### config.mk
export PLATFORM = asap7
export DESIGN_NAME = seq_alu
export DESIGN_NICKNAME = d
export VERILOG_FILES = /design/src/rtl/seq_alu.sv
export SDC_FILE = /design/constraint.sdc
export NUM_CORES = 1
export LEC_CHECK = 0
export BUFFER_PORTS_ARGS = -buffer_cell BUFx4_ASAP7_75t_R
export CORE_UTILIZATION = 50
export CORNER = BC
export CTS_BUF_LIST = BUFx2_ASAP7_75t_R
export DETAILED_ROUTE_END_ITERATION = 6
export GPL_TIMING_DRIVEN = 0
export PLACE_DENSITY = 0.78
export SLEW_MARGIN = 20
export SYNTH_ARGS = -nofsm -noshare
export SYNTH_HDL_FRONTEND = slang
export SYNTH_SLANG_ARGS = --single-unit
### constraint.sdc
# times in ps, capacitances in fF
create_clock -name clk -period 860 [get_ports clk]
set_input_delay 172 -clock clk [delete_from_list [all_inputs] [get_ports clk]]
set_output_delay 172 -clock clk [all_outputs]
set_load 1 [all_outputs]
### src/rtl/seq_alu.sv
// Registered ALU with a load/clear control FSM, an accumulator mode, and a
// multi-cycle unsigned shift-add multiplier with busy/done handshake.
module seq_alu #(
  parameter int WIDTH = 8
) (
  input  logic             clk,
  input  logic             rst_n,
  input  logic [2:0]       in_sel,
  input  logic [3:0]       out_sel,
  input  logic             acc_mode,
  input  logic [WIDTH-1:0] num1,
  input  logic [WIDTH-1:0] num2,
  output logic [WIDTH-1:0] out,
  output logic [WIDTH-1:0] out_hi,
  output logic             carry,
  output logic             zero,
  output logic             ovf,
  output logic             busy,
  output logic             done,
  output logic [1:0]       curr_state,
  output logic [1:0]       next_state
);

  localparam int SW = $clog2(WIDTH);
  localparam logic [SW-1:0] LAST = SW'(WIDTH - 1);

  typedef enum logic [1:0] {
    IDLE = 2'b00,
    EXEC = 2'b01,
    MUL  = 2'b10,
    HOLD = 2'b11
  } state_t;

  localparam logic [3:0] OP_ADD  = 4'd0;
  localparam logic [3:0] OP_SUB  = 4'd1;
  localparam logic [3:0] OP_AND  = 4'd2;
  localparam logic [3:0] OP_OR   = 4'd3;
  localparam logic [3:0] OP_XOR  = 4'd4;
  localparam logic [3:0] OP_NOT  = 4'd5;
  localparam logic [3:0] OP_SHL  = 4'd6;
  localparam logic [3:0] OP_SHR  = 4'd7;
  localparam logic [3:0] OP_SRA  = 4'd8;
  localparam logic [3:0] OP_MUL  = 4'd9;
  localparam logic [3:0] OP_PASS = 4'd10;
  localparam logic [3:0] OP_CMP  = 4'd11;

  state_t               state_q, state_d;
  logic                 ready_q;
  logic [WIDTH-1:0]     a_q, b_q;
  logic [3:0]           op_q;
  logic [2*WIDTH-1:0]   prod_q;
  logic [SW-1:0]        cnt_q;
  logic [WIDTH-1:0]     out_q, out_hi_q;
  logic                 carry_q, zero_q, ovf_q, done_q;

  logic                 clr, ld;
  logic [WIDTH-1:0]     res_d;
  logic                 carry_d, zero_d, ovf_d;
  logic [WIDTH:0]       sum, diff, shl_ext, shr_ext;
  logic signed [WIDTH:0] sra_ext;
  logic [SW-1:0]        sh;
  logic [WIDTH:0]       mul_add;
  logic [2*WIDTH-1:0]   prod_nxt;

  // clear beats load; a load is refused on the first edge after reset release
  always_comb begin
    clr = 1'b0;
    ld  = 1'b0;
    casez (in_sel)
      3'b??1:  clr = 1'b1;
      3'b?10:  ld  = ready_q;
      default: ;
    endcase
  end

  always_comb begin
    state_d = state_q;
    case (state_q)
      IDLE: if (clr) state_d = IDLE;
            else if (ld) state_d = (out_sel == OP_MUL) ? MUL : EXEC;
      EXEC: state_d = clr ? IDLE : HOLD;
      MUL:  if (clr) state_d = IDLE;
            else if (cnt_q == LAST) state_d = HOLD;
      HOLD: if (clr) state_d = IDLE;
            else if (ld) state_d = (out_sel == OP_MUL) ? MUL : EXEC;
      default: state_d = IDLE;
    endcase
  end

  // Shifts use a one-bit extension so the last bit shifted out lands in a
  // fixed position; a zero shift amount leaves that bit at 0.
  assign sh      = b_q[SW-1:0];
  assign sum     = {1'b0, a_q} + {1'b0, b_q};
  assign diff    = {1'b0, a_q} - {1'b0, b_q};
  assign shl_ext = {1'b0, a_q} << sh;
  assign shr_ext = {a_q, 1'b0} >> sh;
  assign sra_ext = $signed({a_q, 1'b0}) >>> sh;

  always_comb begin
    res_d   = '0;
    carry_d = 1'b0;
    ovf_d   = 1'b0;
    case (op_q)
      OP_ADD: begin
        res_d   = sum[WIDTH-1:0];
        carry_d = sum[WIDTH];
        ovf_d   = (a_q[WIDTH-1] == b_q[WIDTH-1]) && (sum[WIDTH-1] != a_q[WIDTH-1]);
      end
      OP_SUB: begin
        res_d   = diff[WIDTH-1:0];
        carry_d = diff[WIDTH];
        ovf_d   = (a_q[WIDTH-1] != b_q[WIDTH-1]) && (diff[WIDTH-1] != a_q[WIDTH-1]);
      end
      OP_AND:  res_d = a_q & b_q;
      OP_OR:   res_d = a_q | b_q;
      OP_XOR:  res_d = a_q ^ b_q;
      OP_NOT:  res_d = ~a_q;
      OP_SHL: begin
        res_d   = shl_ext[WIDTH-1:0];
        carry_d = shl_ext[WIDTH];
      end
      OP_SHR: begin
        res_d   = shr_ext[WIDTH:1];
        carry_d = shr_ext[0];
      end
      OP_SRA: begin
        res_d   = sra_ext[WIDTH:1];
        carry_d = sra_ext[0];
      end
      OP_PASS: res_d = b_q;
      OP_CMP: begin
        res_d   = out_q;
        carry_d = diff[WIDTH];
        ovf_d   = (a_q[WIDTH-1] != b_q[WIDTH-1]) && (diff[WIDTH-1] != a_q[WIDTH-1]);
      end
      default: res_d = '0;
    endcase
    zero_d = (op_q == OP_CMP) ? (diff[WIDTH-1:0] == '0) : (res_d == '0);
  end

  // Multiplier step: upper half accumulates A when the current multiplier
  // bit (prod_q[0]) is set, then the whole product shifts right by one.
  assign mul_add  = {1'b0, prod_q[2*WIDTH-1:WIDTH]} + (prod_q[0] ? {1'b0, a_q} : '0);
  assign prod_nxt = {mul_add, prod_q[WIDTH-1:1]};

  always_ff @(posedge clk or negedge rst_n) begin
    if (!rst_n) begin
      state_q  <= IDLE;
      ready_q  <= 1'b0;
      a_q      <= '0;
      b_q      <= '0;
      op_q     <= '0;
      prod_q   <= '0;
      cnt_q    <= '0;
      out_q    <= '0;
      out_hi_q <= '0;
      carry_q  <= 1'b0;
      zero_q   <= 1'b0;
      ovf_q    <= 1'b0;
      done_q   <= 1'b0;
    end else begin
      state_q <= state_d;
      ready_q <= 1'b1;
      done_q  <= 1'b0;
      if (clr) begin
        out_q    <= '0;
        out_hi_q <= '0;
        carry_q  <= 1'b0;
        zero_q   <= 1'b0;
        ovf_q    <= 1'b0;
      end else begin
        case (state_q)
          IDLE, HOLD: if (ld) begin
            a_q    <= acc_mode ? out_q : num1;
            b_q    <= num2;
            op_q   <= out_sel;
            prod_q <= {{WIDTH{1'b0}}, num2};
            cnt_q  <= '0;
          end
          EXEC: begin
            out_q    <= res_d;
            out_hi_q <= '0;
            carry_q  <= carry_d;
            zero_q   <= zero_d;
            ovf_q    <= ovf_d;
            done_q   <= 1'b1;
          end
          MUL: begin
            prod_q <= prod_nxt;
            cnt_q  <= cnt_q + SW'(1);
            if (cnt_q == LAST) begin
              out_q    <= prod_nxt[WIDTH-1:0];
              out_hi_q <= prod_nxt[2*WIDTH-1:WIDTH];
              carry_q  <= 1'b0;
              zero_q   <= (prod_nxt == '0);
              ovf_q    <= 1'b0;
              done_q   <= 1'b1;
            end
          end
          default: ;
        endcase
      end
    end
  end

  assign out        = out_q;
  assign out_hi     = out_hi_q;
  assign carry      = carry_q;
  assign zero       = zero_q;
  assign ovf        = ovf_q;
  assign done       = done_q;
  assign busy       = (state_q == MUL);
  assign curr_state = state_q;
  assign next_state = state_d;

endmodule

### asap7_excerpts/config.mk
# Some lines of asap7/config.mk
# A value set with ?= is a default, which the design's own settings replace.
export DONT_USE_CELLS          = *x1p*_ASAP7* *xp*_ASAP7*
export DONT_USE_CELLS          += SDF* ICG*
export PLACE_DENSITY ?= 0.60
export MIN_ROUTING_LAYER       ?= M2
export MIN_CLK_ROUTING_LAYER   ?= M4
export MAX_ROUTING_LAYER       ?= M7
### asap7_excerpts/tech.lef
# Some lines of asap7/lef/asap7_tech_1x_201209.lef
LAYER M2
  TYPE ROUTING ;
  DIRECTION HORIZONTAL ;
  WIDTH 0.018 ;
  PITCH 0.045 0.036 ;
END M2
LAYER M3
  TYPE ROUTING ;
  DIRECTION VERTICAL ;
  PITCH 0.036 ;
  WIDTH 0.018 ;
END M3
LAYER M4
  TYPE ROUTING ;
  DIRECTION HORIZONTAL ;
  PITCH 0.048 ;
  WIDTH 0.024 ;
END M4
LAYER M5
  TYPE ROUTING ;
  DIRECTION VERTICAL ;
  PITCH 0.048 ;
  WIDTH 0.024 ;
END M5
LAYER M6
  TYPE ROUTING ;
  DIRECTION HORIZONTAL ;
  PITCH 0.064 ;
  WIDTH 0.032 ;
END M6
LAYER M7
  TYPE ROUTING ;
  DIRECTION VERTICAL ;
  PITCH 0.064 ;
  WIDTH 0.032 ;
  TYPE ROUTING ;
  DIRECTION VERTICAL ;
END M7
# Some lines of asap7/lef/asap7sc7p5t_28_R_1x_220121a.lef
SITE asap7sc7p5t
  CLASS CORE ;
  SIZE 0.054 BY 0.270 ;
END asap7sc7p5t
### asap7_excerpts/setRC.tcl
# Some lines of asap7/setRC.tcl
# kohm/um and fF/um, for estimates until the routed wires are extracted.
set_layer_rc -layer M2 -resistance 4.62311E-02 -capacitance 1.84542E-01
set_layer_rc -layer M3 -resistance 3.63251E-02 -capacitance 1.53955E-01
set_layer_rc -layer M4 -resistance 2.03083E-02 -capacitance 1.89434E-01
set_layer_rc -layer M5 -resistance 1.93005E-02 -capacitance 1.71593E-01
set_layer_rc -layer M6 -resistance 1.18619E-02 -capacitance 1.76146E-01
set_layer_rc -layer M7 -resistance 1.25311E-02 -capacitance 1.47030E-01
set_wire_rc -signal -resistance 3.23151E-02 -capacitance 1.73323E-01
set_wire_rc -clock -resistance 5.13971E-02 -capacitance 1.44549E-01
### asap7_excerpts/cells.lib
/* Excerpt of the cell library that the flow read, with its values unchanged. It holds, for a
   selection of cell families, the type with the most instances after synthesis of the first run.
   Some cells of the worst setup path after layout of the first run are included. Delay tables are
   given for some arcs of that path. Units and nominal conditions, the same in each file, are given
   once. Other cells, attributes and tables are omitted. */
/* asap7/lib/NLDM/asap7sc7p5t_AO_RVT_FF_nldm_211120.lib.gz */
library (asap7sc7p5t_AO_RVT_FF_nldm_211120) {
  delay_model : table_lookup;
  capacitive_load_unit (1,ff);
  leakage_power_unit : "1pW";
  time_unit : "1ps";
  voltage_unit : "1V";
  nom_temperature : 0;
  nom_voltage : 0.77;
  operating_conditions (PVT_0P77V_0C) {
    process : 1;
    temperature : 0;
    voltage : 0.77;
  }
  cell (AO21x1_ASAP7_75t_R) {
    area : 0.08748;
    leakage_power () {
      value : 82.0151;
    }
    pin (Y) {
      direction : output;
      function : "(A1 * A2) + (B)";
      max_capacitance : 46.08;
    }
    pin (A1) {
      direction : input;
      capacitance : 0.620008;
    }
    pin (A2) {
      direction : input;
      capacitance : 0.634173;
    }
    pin (B) {
      direction : input;
      capacitance : 0.634463;
    }
  }
}
/* asap7/lib/NLDM/asap7sc7p5t_INVBUF_RVT_FF_nldm_220122.lib.gz */
library (asap7sc7p5t_INVBUF_RVT_FF_nldm_211120) {
  cell (INVx1_ASAP7_75t_R) {
    area : 0.04374;
    leakage_power () {
      value : 32.6162;
    }
    pin (Y) {
      direction : output;
      function : "!A";
      max_capacitance : 46.08;
    }
    pin (A) {
      direction : input;
      capacitance : 0.683716;
    }
  }
}
/* asap7/lib/NLDM/asap7sc7p5t_OA_RVT_FF_nldm_211120.lib.gz */
library (asap7sc7p5t_OA_RVT_FF_nldm_211120) {
  cell (OA21x2_ASAP7_75t_R) {
    area : 0.10206;
    leakage_power () {
      value : 118.393;
    }
    pin (Y) {
      direction : output;
      function : "(A1 * B) + (A2 * B)";
      max_capacitance : 92.16;
    }
    pin (A1) {
      direction : input;
      capacitance : 0.618357;
    }
    pin (A2) {
      direction : input;
      capacitance : 0.64849;
    }
    pin (B) {
      direction : input;
      capacitance : 0.636321;
    }
  }
}
/* asap7/lib/NLDM/asap7sc7p5t_SIMPLE_RVT_FF_nldm_211120.lib.gz */
library (asap7sc7p5t_SIMPLE_RVT_FF_nldm_250407) {
  lu_table_template (delay_template_7x7) {
    variable_1 : input_net_transition;
    variable_2 : total_output_net_capacitance;
  }
  cell (AND4x1_ASAP7_75t_R) {
    area : 0.10206;
    pin (Y) {
      direction : output;
      function : "(A * B * C * D)";
      max_capacitance : 46.08;
      timing () {
        related_pin : "D";
        timing_sense : positive_unate;
        timing_type : combinational;
        cell_rise (delay_template_7x7) {
          index_1 ("5, 10, 20, 40, 80, 160, 320");
          index_2 ("0.72, 1.44, 2.88, 5.76, 11.52, 23.04, 46.08");
          values ( \
            "21.5407, 24.4278, 29.2699, 37.665, 53.196, 83.5155, 143.911", \
            "22.1376, 25.022, 29.858, 38.2563, 53.791, 84.1086, 144.489", \
            "23.1777, 26.0617, 30.894, 39.2961, 54.8279, 85.1505, 145.556", \
            "24.6138, 27.5692, 32.4811, 40.9674, 56.5559, 86.8762, 147.269", \
            "26.7493, 29.7651, 34.758, 43.3363, 59.0565, 89.5232, 149.919", \
            "29.9204, 33.1069, 38.3001, 47.0652, 62.9146, 93.4259, 153.977", \
            "34.1975, 37.717, 43.3561, 52.6223, 68.9572, 99.7136, 160.329" \
          );
        }
      }
    }
    pin (A) {
      direction : input;
      capacitance : 0.65759;
    }
    pin (B) {
      direction : input;
      capacitance : 0.613859;
    }
    pin (C) {
      direction : input;
      capacitance : 0.612111;
    }
    pin (D) {
      direction : input;
      capacitance : 0.630056;
    }
  }
  cell (NAND2x1_ASAP7_75t_R) {
    area : 0.08748;
    cell_leakage_power : 73.0228;
    leakage_power () {
      value : 73.0228;
    }
    pin (Y) {
      direction : output;
      function : "(!A) + (!B)";
      max_capacitance : 46.08;
    }
    pin (A) {
      direction : input;
      capacitance : 1.07898;
    }
    pin (B) {
      direction : input;
      capacitance : 1.08055;
    }
  }
  cell (OR2x2_ASAP7_75t_R) {
    area : 0.08748;
    pin (Y) {
      direction : output;
      function : "(A) + (B)";
      max_capacitance : 92.16;
      timing () {
        related_pin : "A";
        timing_sense : positive_unate;
        timing_type : combinational;
        cell_rise (delay_template_7x7) {
          index_1 ("5, 10, 20, 40, 80, 160, 320");
          index_2 ("1.44, 2.88, 5.76, 11.52, 23.04, 46.08, 92.16");
          values ( \
            "14.2837, 16.639, 20.7911, 28.583, 43.8749, 74.3142, 135.1", \
            "15.8444, 18.1936, 22.3534, 30.1464, 45.4442, 75.8885, 136.702", \
            "18.7859, 21.135, 25.2838, 33.0865, 48.3815, 78.8298, 139.64", \
            "23.0483, 25.4439, 29.649, 37.4877, 52.8024, 83.2469, 144.054", \
            "28.7377, 31.2608, 35.5156, 43.3421, 58.6588, 89.1381, 149.949", \
            "36.1603, 38.9041, 43.3287, 51.2177, 66.4324, 96.8967, 157.765", \
            "45.8217, 48.9425, 53.7418, 61.7519, 76.9515, 107.409, 168.211" \
          );
        }
      }
    }
    pin (A) {
      direction : input;
      capacitance : 0.574119;
    }
    pin (B) {
      direction : input;
      capacitance : 0.572042;
    }
  }
}
/* asap7/lib/NLDM/asap7sc7p5t_SEQ_RVT_FF_nldm_220123.lib */
library (asap7sc7p5t_SEQ_RVT_FF_nldm_220123) {
  cell (DFFASRHQNx1_ASAP7_75t_R) {
    area : 0.37908;
    leakage_power () {
      value : 190.671;
    }
    pin (QN) {
      direction : output;
      function : "IQN";
      max_capacitance : 46.08;
    }
    pin (CLK) {
      direction : input;
      capacitance : 0.503152;
    }
    pin (D) {
      direction : input;
      capacitance : 0.623429;
    }
    pin (RESETN) {
      direction : input;
      capacitance : 0.802909;
    }
    pin (SETN) {
      direction : input;
      capacitance : 1.16446;
    }
    ff (IQN,IQNN) {
      clear : "!SETN";
      clocked_on : "CLK";
      next_state : "!D";
      preset : "!RESETN";
    }
  }
}
# Yosys cells after proc, flatten, opt, wreduce, memory -nomap -nowiden
# Cells that the tools add are included.
[word_totals]
ff_bits = 62
output_inout_bits = 25
word_cells = 97
inputBits = 26
[classes]
eq_ne = 22
addsub = 4
n_bitwise = 5
reduce_logical = 14
n_mux = 36
shift = 3
[op_table]
columns = ["operator", "count"]
rows = [
  ["$pmux 8 s11", 1],
  ["$mux 8", 6],
  ["$pmux 16 s2", 1],
  ["$pmux 8 s2", 2],
  ["$add 8x8->9", 2],
  ["$eq 4x3->1 const B", 4],
  ["$eq 4x4->1 const B", 4],
  ["$logic_not 16->1", 1],
  ["$logic_not 8->1", 2],
  ["$mux 16", 1],
  ["$mux 2", 6],
  ["$mux 1", 10],
  ["$pmux 1 s2", 5],
  ["$shl 8x3->9", 1],
  ["$shr 9x3->9", 1],
  ["$sshr 9x3->9", 1],
  ["$sub 8x8->9", 1],
  ["$and 8x8->8", 1],
  ["$eq 4x2->1 const B", 2],
  ["$not 8->8", 1],
  ["$or 8x8->8", 1],
  ["$xor 8x8->8", 1],
  ["$eq 2x2->1 const B", 3],
  ["$pmux 2 s3", 1],
  ["20 further kinds", 25],
]

# Longest topological paths before layout
# Gate-level depths: netlist of the first run.
[depth]
word_depth = 6
depth_mapped = 19
depth_no_buf = 18

# Least setup slack after synthesis of the first run
# Ideal clock, no wire load.
[synth_timing]
path_type = "flip-flop to flip-flop"
start = "reg a_q[0]"
end = "reg zero_q (netlist: zero)"
synth_period_minus_slack_ps = 449.0
path_slack_ps = 411.0
n_path_buf = 1
arrival_ps = 434.4
path_stages_with_launch = 20
cell_sequence = "DFFASRHQNx1 -> BUFx2 -> OR3x1 -> FAx1 -> INVx1 -> FAx1 -> FAx1 -> INVx1 -> FAx1 -> INVx1 -> FAx1 -> INVx1 -> FAx1 -> AND4x1 -> AND4x1 -> AND4x1 -> AND4x1 -> AO32x1 -> OR2x2 -> OA22x2"
[synth_via]
elab_chain_cells = 6
[synth_lines]
columns = ["item", "line_no", "source"]
rows = [
  ["start: declaration", "49", "logic [WIDTH-1:0] a_q, b_q;"],
  ["start signal: assignment", "174", "a_q <= acc_mode ? out_q : num1;"],
  ["$sub 8x8->9 (tied with other cells)", "94", "assign diff = {1'b0, a_q} - {1'b0, b_q};"],
  ["$pmux 8 s11 / $add 8x8->9 (equally long branches)", "103, 143", ""],
  ["$logic_not 8->1 / $logic_not 16->1 (equally long branches)", "138, 195", ""],
  ["$mux 1 (on tied branches)", "138, 191", ""],
  ["$pmux 1 s2 *", "172", "case (state_q)"],
  ["$mux 1 *", "165", "if (clr) begin"],
  ["end signal: assignment", "184", "zero_q <= zero_d;"],
  ["end signal: assignment", "195", "zero_q <= (prod_nxt == '0);"],
  ["end: declaration", "54", "logic carry_q, zero_q, ovf_q, done_q;"],
]
# Every way passes the cells marked *; elsewhere a longest branch is shown, timed or not. The select of a mux whose other input is x is not followed.
# A chain may end at the register's enable or synchronous reset.

# Worst setup path in the final report of the first run
# Same ends and word-level chain as after synthesis.

# Cells and area after synthesis of the first run, for the excerpt's cell types
[synth_cells_by_type]
columns = ["lib_cell", "count", "area_um2"]
rows = [
  ["NAND2x1", 65, 5.686],
  ["DFFASRHQNx1", 62, 23.503],
  ["OA21x2", 58, 5.919],
  ["INVx1", 55, 2.406],
  ["AO21x1", 36, 3.149],
  ["OR2x2", 22, 1.925],
  ["AND4x1", 19, 1.939],
  ["types not in the excerpt (40)", 311, 35.940],
  ["total", 628, 80.467],
]

# Cell delays on the worst setup path of the routed design of the first run
# Extracted parasitics: loads include the wires, and delays are computed at the effective capacitance, not at the whole load.
[layout_path_start]
path_type = "flip-flop to flip-flop"
launch_clk_at_ps = 45.8
[layout_arcs]
columns = ["lib_cell", "arc", "edges", "wire_delay_in_ps", "input_transition_ps", "fanout", "load_fF", "cell_delay_ps"]
rows = [
  ["DFFASRHQNx1", "CLK to QN", "rise to fall", 0.0, 24.4, 4, 4.31, 56.5],
  ["BUFx2", "A to Y", "fall to fall", 0.1, 35.8, 10, 12.17, 34.6],
  ["OR3x1", "A to Y", "fall to fall", 3.0, 37.0, 2, 3.11, 33.3],
  ["FAx1", "CI to CON", "fall to rise", 0.3, 21.3, 1, 0.74, 18.4],
  ["INVx1", "A to Y", "rise to fall", 0.0, 27.6, 1, 1.78, 12.3],
  ["FAx1", "CI to CON", "fall to rise", 0.2, 15.6, 1, 1.81, 22.4],
  ["FAx1", "CI to CON", "rise to fall", 0.2, 37.6, 1, 0.79, 19.2],
  ["INVx1", "A to Y", "fall to rise", 0.1, 24.9, 1, 1.81, 13.7],
  ["FAx1", "CI to CON", "rise to fall", 0.2, 17.3, 1, 0.80, 14.9],
  ["INVx1", "A to Y", "fall to rise", 0.1, 20.5, 1, 1.75, 12.6],
  ["FAx1", "CI to CON", "rise to fall", 0.2, 15.8, 3, 2.25, 20.6],
  ["INVx1", "A to Y", "fall to rise", 0.2, 31.8, 1, 1.70, 14.7],
  ["FAx1", "CI to SN", "rise to rise", 0.1, 18.2, 3, 3.48, 62.2],
  ["AND4x1", "D to Y", "rise to rise", 0.6, 74.6, 1, 0.86, 27.0],
  ["AND4x1", "D to Y", "rise to rise", 0.1, 11.8, 1, 0.92, 23.1],
  ["AND4x1", "D to Y", "rise to rise", 0.1, 12.5, 1, 1.00, 23.5],
  ["AND4x1", "D to Y", "rise to rise", 0.1, 12.3, 1, 0.71, 22.3],
  ["AO32x1", "A3 to Y", "rise to rise", 0.1, 10.3, 2, 1.71, 21.1],
  ["OR2x2", "A to Y", "rise to rise", 0.3, 16.1, 1, 0.81, 16.6],
  ["OA22x2", "B2 to Y", "rise to rise", 0.1, 6.2, 1, 0.95, 15.7],
]
[layout_capture]
arrival_ps = 536.5
required_ps = 893.9
path_slack_ps = 357.5

==> results of run 1 <==
cells in the mapped netlist (all sizes together), types with 8 or more instances:
library cell,number,area (µm²)
AND4,20,2.06
AOI21,11,1.28
OAI21,14,1.63
OA211,31,3.62
AO32,8,0.933
NAND2,67,5.98
AO21,36,3.15
BUF,52,4.58
OR4,9,0.962
AOI211,8,1.40
XNOR2,12,1.92
FA,10,2.04
OR3,32,2.89
AND2,22,1.92
AND3,10,0.875
INV,61,2.80
NOR2,20,1.75
DFFASRHQN,62,23.5
OR2,22,1.92
OA21,58,5.92
MAJ,13,1.71
state kept, by name, summed over array words and instances (netlist names), 2 cells and up:
| name | cells |
|---|---|
| curr_state | 2 |
| out | 8 |
| prod_q | 16 |
| b_q | 8 |
| cnt_q | 3 |
| a_q | 8 |
| out_hi | 8 |
| op_q | 4 |
area by class of cell:
type	instances	area, µm²	area share, %
clock buffer	10	0.729	0.792
timing repair buffer	47	4.80	5.21
multi-input combinational	452	49.5	53.8
tap	92	2.68	2.91
tie	63	2.76	2.99
inverter	61	2.80	3.04
buffer	52	4.58	4.97
clock inverter	6	0.656	0.713
sequential	62	23.5	25.5
critical path, stage by stage, from the launching register on:
cell and delay, ps:
DFFASRHQNx1 56, BUFx2 35, OR3x1 33, FAx1 18, INVx1 12, FAx1 22, FAx1 19, INVx1 14
FAx1 15, INVx1 13, FAx1 21, INVx1 15, FAx1 62, AND4x1 27, AND4x1 23, AND4x1 23
AND4x1 22, AO32x1 21, OR2x2 17, OA22x2 16
power by group:
part | leakage [µW] | internal, µW | switching, µW | total [µW]
Combinational | 0.0458 | 363 | 393 | 757
Sequential | 0.00692 | 148 | 43.4 | 191
Clock | 0.000741 | 19.0 | 42.9 | 61.9
Total | 0.0535 | 530 | 480 | 1010
cells by family (layout without fill, tap and decap cells):
family	Yosys count	after routing	share of synthesized area, %
AND/OR/NAND/NOR	208	208	23.9
adder cells (fa/ha/maj)	23	23	4.66
flip-flops	62	62	29.2
buffers and inverters	113	176	9.17
other	1	63	0.0544
AO/OA/AOI/OAI	204	204	29.6
XOR/XNOR	17	17	3.39
path summary, 6_finish.rpt:
kind                            start          to  slack [ps]  cells after the start
hold / removal             prod_q[12]  prod_q[12]          39                      1
min in group asynchronous       rst_n   out_hi[3]         136                      1
setup reg to reg               a_q[0]        zero         357                     19
setup / recovery               a_q[0]        zero         357                     19
hold reg to reg            prod_q[12]  prod_q[12]          39                      1
max in group asynchronous       rst_n      a_q[3]         682                      1
stage by stage:
step,cells,total power [µW]
finish,845,1010
global route,845,1030
CTS,845,998
detailed placement,829,936
global placement,829,931
floorplan,690,833
metal layers:
layer,part of all wire [%],up-vias
M1,-,2381
M2,31,3671
M3,51,644
M4,15,67
M5,2.5,0
M6,0,0
M7,0,-
==> flow_metrics.env, run 1 <==
export IMPL_final_common_cell="NAND2x1"
export IMPL_clkLatencyLatePin_ps=47
export IMPL_postLayoutCellArea_um2=92.0
export IMPL_m2Wirelength_um=663
export IMPL_worstPathRequired_ps=894
export IMPL_die_area_um2=216
export IMPL_wire_per_inst_um=2.51
export IMPL_layout_nets=784
export IMPL_syn_instance_count=628
export IMPL_maxSlewHeadroom_pct=58.4
export IMPL_avgViaCountPerCell=8.00
export IMPL_grt_pass1_vias=5996
export IMPL_grt_pass1_wl_um=3240
export IMPL_wl_m3_um=1080
export IMPL_grt_util_m2_pct=27.7
export IMPL_holdWs_ps=39.1
export IMPL_grt_setup_unrepaired="no"
export IMPL_async_flop_share_pct=100
export IMPL_layout_min_cycle_time_ps=503
export IMPL_wirelength_um=2120
export IMPL_fin_worst_skew_ps=4.60
export IMPL_synth_distinct_cells=47
export IMPL_ctsHoldBuffers=0
export IMPL_avgSynthCellArea_um2=0.128
export IMPL_setup_tns_ps=0
export IMPL_nFillCells=845
export IMPL_dp_final_hpwl_um=1640
export IMPL_placed_area_um2=90.7
export IMPL_use_m3_pct=25.3
export IMPL_clock_root_buffer="BUFx2"
export IMPL_via_count=6763
export IMPL_drc=0
export IMPL_cap_violations=0
export IMPL_m4_usage_pct=3.20
export IMPL_timing_fmax_mhz=1990
export IMPL_busiest_layer="M2"
export IMPL_die_y_um=14.7
export IMPL_fin_util_pct=58.6
export IMPL_clock_path_buffers=2
export IMPL_peakVddDrop_mv=2.35
export IMPL_final_setup_worst_slack_ps=357
export IMPL_pre_cts_slack_ps=367
export IMPL_critPathMaxFanout=10
export IMPL_arrival_ps=536
export IMPL_synth_seq_cells=62
export IMPL_die_w_um=14.7
export IMPL_worstSetupPathType="flop to flop"
export IMPL_drt_pass1_iterations=4
export IMPL_tightestPinTransition_ps=133
export IMPL_cts_tree="done"
export IMPL_drive_above_1_share_pct=41.7
export IMPL_yosysSeqAreaShare_pct=29.2
export IMPL_ys_warnings_count=1
export IMPL_post_cts_setup_buffers=0
export IMPL_start_util_pct=51.3
export IMPL_setup_viol=0
export IMPL_cts_resized_gates=0
export IMPL_port_buffers=47
export IMPL_status="completed"
export IMPL_hp_class="flop to flop"
export IMPL_clock_sinks=62
export IMPL_antenna_cells=0
export IMPL_maxSlewViolCount=0
export IMPL_p_leak_uw=0.0535
export IMPL_clkTransAtPathRegs_ps=27
export IMPL_core_um2=157
export IMPL_globalplace_congestion=0.631
export IMPL_grt_usage_pct=12.1
export IMPL_ys_flop_type="DFFASRHQNx1"
export IMPL_h_tree_depth=3
export IMPL_drt_iter0_markers=152
export IMPL_final_cell_mix="65 x NAND2x1, 63 x TIEHIx1, 62 x DFFASRHQNx1"
export IMPL_crit_path_end_kind="flop"
export IMPL_p_per_area_mw_per_mm2=11000
export IMPL_fp_row_count=46
export IMPL_netlist_area_um2=80.5
export IMPL_grt_max_degree=63
export IMPL_dr_wl_m4_um=326
export IMPL_ant_nets=0
export IMPL_min_period_over_period_pct=58.4
export IMPL_io_pins=51
export IMPL_hold_viol=0
export IMPL_synthToLayoutAreaGrowth_pct=14.4
export IMPL_numCtsBuffers=9
export IMPL_cp_start_kind="flop"
export IMPL_overflow=0
(Power assumes the default switching activity.)
==> run 2, diff against run 1 <==
Settings changed: PLACE_DENSITY 0.78 to 0.81.
Clock period 860 ps to 420 ps, I/O delays scaled along.
==> run 2 against run 1 <==
The run now ends with negative setup slack unresolved. Cell count is 1.4% higher. Global-route usage up 0.15 points. Sequential share of layout area fell by 0.34 points. Clock skew increased by 0.27 ps. Power grew 110%. Critical path depth increased by 1. Utilization up 0.78 points. Sequential power grew 100%. Wire length grew 1.9%. Cell area rose by 1.3%.
==> flow_metrics.env, run 2 (synthesis results as in run 1) <==
export IMPL_grt_pass1_vias=6205
export IMPL_netSwitchingFraction_pct=47.1
export IMPL_pwr_share_comb_pct=75.6
export IMPL_clkTransAtPathRegs_ps=26
export IMPL_die_y_um=14.7
export IMPL_clock_path_buffers=2
export IMPL_drt_iter0_markers=186
export IMPL_drive_above_1_share_pct=42.6
export IMPL_dp_final_hpwl_um=1630
export IMPL_cap_violations=0
export IMPL_hold_viol=0
export IMPL_slowest_stage="DFFASRHQNx1"
export IMPL_crit_path_end_kind="flop"
export IMPL_critPathMaxStageDelay_ps=49
export IMPL_path_buf_inv=6
export IMPL_largest_register_ffs=16
export IMPL_intPower_uw=1120
export IMPL_grt_setup_unrepaired="yes"
export IMPL_core_um2=157
export IMPL_drt_pass1_iterations=5
export IMPL_p_sw_uw=1000
export IMPL_dp_cells=829
export IMPL_port_buffers=47
export IMPL_avgViaCountPerCell=8.06
export IMPL_status="finished with violations"
export IMPL_timing_fmax_mhz=2220
export IMPL_p_leak_uw=0.0545
export IMPL_ctsHoldBuffers=0
export IMPL_via_count=6907
export IMPL_r2r_end="zero"
export IMPL_setup_viol=1
export IMPL_synthToLayoutAreaGrowth_pct=15.9
export IMPL_final_common_cell="NAND2x1"
export IMPL_critPathCapture="zero"
export IMPL_die_area_um2=216
export IMPL_maxSlewHeadroom_pct=58.6
export IMPL_postLayoutCellArea_um2=93.3
export IMPL_grt_max_degree=63
export IMPL_cp_common_cell="FAx1"
export IMPL_holdWs_ps=39.3
export IMPL_clock_sinks=62
export IMPL_crit_cells=20
export IMPL_die_w_um=14.7
export IMPL_tightestPinTransition_ps=133
export IMPL_fin_worst_skew_ps=4.87
export IMPL_rrSetupSlack_ps=-31
export IMPL_top_register="prod_q"
export IMPL_crit_family="simple AND/OR/NAND/NOR gates"
export IMPL_min_period_over_period_pct=107
export IMPL_cp_start_kind="flop"
export IMPL_antenna_cells=0
export IMPL_layout_nets=796
export IMPL_rr_startpoint="a_q[0]"
export IMPL_hp_class="flop to flop"
export IMPL_path_cells="BUFx6f > OR3x1 > FAx1 > INVx1 > FAx1 > FAx1 > INVx1 > FAx1 > INVx1 > FAx1 > INVx1 > FAx1 > BUFx3 > AND4x1 > AND4x1 > AND4x1 > AND4x1 > AO32x1 > OR2x2 > OA22x2"
export IMPL_layout_cells_non_filler=857
export IMPL_clock_root_buffer="BUFx2"
export IMPL_numCtsBuffers=9
export IMPL_fp_row_count=46
export IMPL_fin_util_pct=59.4
export IMPL_worstPathRequired_ps=454
export IMPL_final_cell_mix="65 x NAND2x1, 63 x TIEHIx1, 62 x DFFASRHQNx1"
export IMPL_drc=0
export IMPL_placed_area_um2=90.7
export IMPL_ff2ff_path_depth=20
export IMPL_final_setup_worst_slack_ps=-30.9
export IMPL_p_per_area_mw_per_mm2=22800
export IMPL_io_pins=51
export IMPL_clkLatencyLatePin_ps=47
export IMPL_cts_tree="done"
export IMPL_ant_nets=0
export IMPL_wire_per_inst_um=2.53
export IMPL_violations="negative setup slack"
export IMPL_arrival_ps=485
export IMPL_grt_usage_pct=12.3
export IMPL_overflow=0
export IMPL_globalplace_congestion=0.650
export IMPL_layout_min_cycle_time_ps=451
export IMPL_peakVddDrop_mv=5.19
export IMPL_wirelength_um=2170
export IMPL_start_util_pct=51.3
export IMPL_worstSetupPathType="flop to flop"
export IMPL_grt_pass1_wl_um=3290
export IMPL_h_tree_depth=3
export IMPL_pwr_share_clk_pct=6.0
export IMPL_power_uw=2120
export IMPL_maxSlewViolCount=0
export IMPL_crit_start="a_q[0]"
export IMPL_critPathMaxFanout=4
export IMPL_pwr_share_seq_pct=18.4
run 2: changes by cell type in the layout (fill, tap and decap cells not counted), sizes merged:
cell | previous run | this run
BUF | 109 | 121
run 2: layer usage:
layer	vias up	routed length, µm	global-route usage, %
M1	2405	-	-
M2	3705	652	27.0
M3	710	1100	25.8
M4	83	343	4.06
M5	4	65	2.56
M6	0	1	0
M7	-	0	0
run 2: area by class of cell:
cell class,instances,area [µm²]
fill,801,63.7
multi-input combinational,452,49.5
sequential,62,23.5
timing repair buffer,59,5.85
buffer,52,4.75
inverter,61,2.80
tie,63,2.76
tap,92,2.68
clock buffer,10,0.729
clock inverter,6,0.656
run 2: worst min path at each step:
| stage | startpoint | slack, ps | depth (start not counted) | end |
|---|---|---|---|---|
| 2_1_floorplan | prod_q[11] | 37 | 1 | prod_q[11] |
| 3_3_place_gp | prod_q[13] | 38 | 1 | prod_q[13] |
| 3_5_place_dp | prod_q[11] | 39 | 1 | prod_q[11] |
| 4_1_cts | out_hi[4] | 39 | 1 | out_hi[4] |
| 5_1_grt | out_hi[4] | 40 | 1 | out_hi[4] |
| 6_report | out_hi[2] | 39 | 1 | out_hi[2] |
run 2: per-stage QoR:
step | TNS [ps] | setup slack (ps)
floorplan | -21.8 | -21.8
global placement | -59.9 | -59.9
detailed placement | -61.1 | -61.1
CTS | -40.5 | -40.5
global route | -50.0 | -50.0
finish | -30.9 | -30.9
run 2: worst register-to-register path, stage delays in order, from the launching register on:
cell and delay [ps]:
DFFASRHQNx1 49, BUFx6f 18, OR3x1 27, FAx1 18
INVx1 12, FAx1 24, FAx1 17, INVx1 14
FAx1 15, INVx1 13, FAx1 21, INVx1 17
FAx1 30, BUFx3 18, AND4x1 22, AND4x1 23
AND4x1 24, AND4x1 22, AO32x1 21, OR2x2 16
OA22x2 16
run 2: what timing repair did:
item | 4_1_cts | 5_1_grt
setup buffers | 6 | 6
setup endpoints to repair | 1 | 1
resized for setup | 1 | 2
pin swaps | 5 | 4
run 2: power groups by stage:
| stage | Clock [µW] | Combinational (µW) | Sequential [µW] |
|---|---|---|---|
| after floorplan | 0 | 1330 | 380 |
| after global placement | 0 | 1510 | 394 |
| after detailed placement | 0 | 1520 | 396 |
| after CTS | 127 | 1560 | 388 |
| after global routing | 134 | 1640 | 394 |
| final | 128 | 1610 | 391 |
==> run 3, diff against run 2 <==
--- a/config.mk
+++ b/config.mk
@@ -8,2 +8,3 @@
 export BUFFER_PORTS_ARGS = -buffer_cell BUFx4_ASAP7_75t_R
+export CORE_ASPECT_RATIO = 0.6
 export CORE_UTILIZATION = 50
@@ -13,3 +14,3 @@
 export GPL_TIMING_DRIVEN = 0
-export PLACE_DENSITY = 0.81
+export PLACE_DENSITY = 0.78
 export SLEW_MARGIN = 20
==> constraint.sdc (replaced) <==
# times in ps, capacitances in fF
create_clock -name clk -period 530 [get_ports clk]
set_input_delay 26.5 -clock clk [delete_from_list [all_inputs] [get_ports clk]]
set_output_delay 26.5 -clock clk [all_outputs]
set_load 1 [all_outputs]
==> run 3 against run 2 <==
The flow finishes with violations (negative hold slack). Clock-buffer cell count stayed put. Wire length up 3.3%. Register-to-register slack better by 57 ps. Sequential share of layout area rose by 0.30 points. Via count grew 1.1%. Die area is 0.78% higher. Largest cell class unchanged. Cell count is 2.2% lower. Sequential cell count stayed put.
==> flow_metrics.env, run 3 (synthesis results as in run 1) <==
export IMPL_status="finished with violations"
export IMPL_violations="negative hold slack"
export IMPL_worstSetupPathType="flop to flop"
export IMPL_cap_violations=0
export IMPL_hold_viol=4
export IMPL_ff2ff_path_depth=19
export IMPL_drt_pass1_iterations=4
export IMPL_wire_per_inst_um=2.67
export IMPL_worstPathRequired_ps=563
export IMPL_core_um2=159
export IMPL_ant_nets=0
export IMPL_fin_worst_skew_ps=4.02
export IMPL_io_pins=51
export IMPL_post_cts_setup_buffers=0
export IMPL_setup_viol=0
export IMPL_maxSlewViolCount=0
export IMPL_hp_class="input port to asynchronous set/reset pin"
export IMPL_p_leak_uw=0.0540
export IMPL_clkLatencyLatePin_ps=47
export IMPL_cts_tree="done"
export IMPL_die_area_um2=217
export IMPL_overflow=0
export IMPL_grt_usage_pct=12.4
export IMPL_final_common_cell="NAND2x1"
export IMPL_power_uw=1650
export IMPL_h_tree_depth=3
export IMPL_p_per_area_mw_per_mm2=17900
export IMPL_path_cells="BUFx2 > OR3x1 > FAx1 > INVx1 > FAx1 > FAx1 > INVx1 > FAx1 > INVx1 > FAx1 > INVx1 > FAx1 > AND4x1 > AND4x1 > AND4x1 > AND4x1 > AO32x1 > OR2x2 > OA22x2"
export IMPL_grt_pass1_vias=5989
export IMPL_slowest_stage="FAx1"
export IMPL_maxSlewHeadroom_pct=43.0
export IMPL_holdWs_ps=-6.49
export IMPL_avgViaCountPerCell=8.33
export IMPL_fp_row_count=36
export IMPL_final_cell_mix="65 x NAND2x1, 63 x TIEHIx1, 62 x DFFASRHQNx1"
export IMPL_start_util_pct=50.8
export IMPL_die_w_um=18.4
export IMPL_via_count=6982
export IMPL_port_buffers=47
export IMPL_grt_max_degree=63
export IMPL_top_register="prod_q"
export IMPL_rr_startpoint="a_q[0]"
export IMPL_grt_pass1_wl_um=3390
export IMPL_layout_nets=798
export IMPL_wirelength_um=2240
export IMPL_drt_iter0_markers=230
export IMPL_clock_root_buffer="BUFx2"
export IMPL_largest_register_ffs=16
export IMPL_numCtsBuffers=9
export IMPL_rrSetupSlack_ps=26
export IMPL_grt_setup_unrepaired="no"
export IMPL_drc=0
export IMPL_placed_area_um2=90.1
export IMPL_clock_sinks=62
export IMPL_arrival_ps=537
export IMPL_postLayoutCellArea_um2=92.2
export IMPL_min_period_over_period_pct=95.0
export IMPL_layout_min_cycle_time_ps=504
export IMPL_dp_final_hpwl_um=1790
export IMPL_tightestPinTransition_ps=182
export IMPL_critPathMaxStageDelay_ps=64
export IMPL_peakVddDrop_mv=6.85
export IMPL_clkTransAtPathRegs_ps=23
export IMPL_drive_above_1_share_pct=42.7
export IMPL_synthToLayoutAreaGrowth_pct=14.5
export IMPL_clock_path_buffers=2
export IMPL_globalplace_congestion=0.656
export IMPL_setup_tns_ps=0
export IMPL_crit_path_end_kind="flop"
export IMPL_antenna_cells=0
export IMPL_r2r_end="zero"
export IMPL_cp_common_cell="FAx1"
export IMPL_critPathMaxFanout=10
export IMPL_die_y_um=11.8
export IMPL_timing_fmax_mhz=1990
export IMPL_cp_start_kind="flop"
==> run 3: cell count changes in the layout (fill, tap and decap cells not counted), sizes merged <==
| cell | previous run | this run |
|---|---|---|
| BUF | 121 | 123 |
| CKINVDC | 1 | 0 |
==> run 3: how the worst max path moves through the flow <==
stage / start / endpoint / slack [ps] / depth (start not counted)
2_1_floorplan: a_q[0] / zero / 81 / 19
3_3_place_gp: a_q[0] / zero / 40 / 19
3_5_place_dp: a_q[0] / zero / 35 / 19
4_1_cts: a_q[0] / zero / 29 / 19
5_1_grt: a_q[0] / zero / 11 / 19
6_report: a_q[0] / zero / 26 / 19
==> run 3: per-layer routing <==
layer / vias to the layer above / GRT usage (%) / routed length, µm
M7: - / 0 / 0
M6: 0 / 0 / 0
M5: 2 / 1.18 / 27
M4: 61 / 6.03 / 513
M3: 808 / 20.4 / 900
M2: 3703 / 33.7 / 794
M1: 2408 / - / -
==> run 3: repair_timing <==
action	in CTS	in global routing
hold endpoints to repair	22	0
gates resized for setup	0	0
hold buffers	14	0
==> run 3: report_power, final <==
part / switching [µW] / internal [µW]
clock network: 66.2 / 28.9
registers: 70.3 / 240
logic: 648 / 592
total: 785 / 860
==> run 3: final cells by class <==
cell class	count	area, µm²
Buffer	52	4.58
Clock buffer	10	0.729
Clock inverter	5	0.335
Fill cell	822	66.4
Inverter	61	2.80
Multi-Input combinational cell	452	49.5
Sequential cell	62	23.5
Tap cell	72	2.10
Tie cell	63	2.76
Timing Repair Buffer	61	5.82
==> run 3: worst max-delay path: cells and delay by family, from the launching register on <==
| kind | cells | cell delay (ps) |
|---|---|---|
| AO/OA/AOI/OAI | 2 | 36 |
| adder cells (fa/ha/maj) | 6 | 164 |
| buffers and inverters | 5 | 88 |
| flip-flops | 1 | 53 |
| AND/OR/NAND/NOR | 6 | 144 |
==> run 3: stage by stage <==
step	utilization, %	setup slack, ps	hold slack [ps]	instances
6_report	58.1	26.4	-6.49	838
5_1_grt	58.1	11.1	4.37	838
4_1_cts	58.1	28.7	4.94	838
3_5_place_dp	56.8	34.6	38.3	809
3_3_place_gp	56.8	39.9	37.9	809
2_1_floorplan	-	81.0	9.60	690
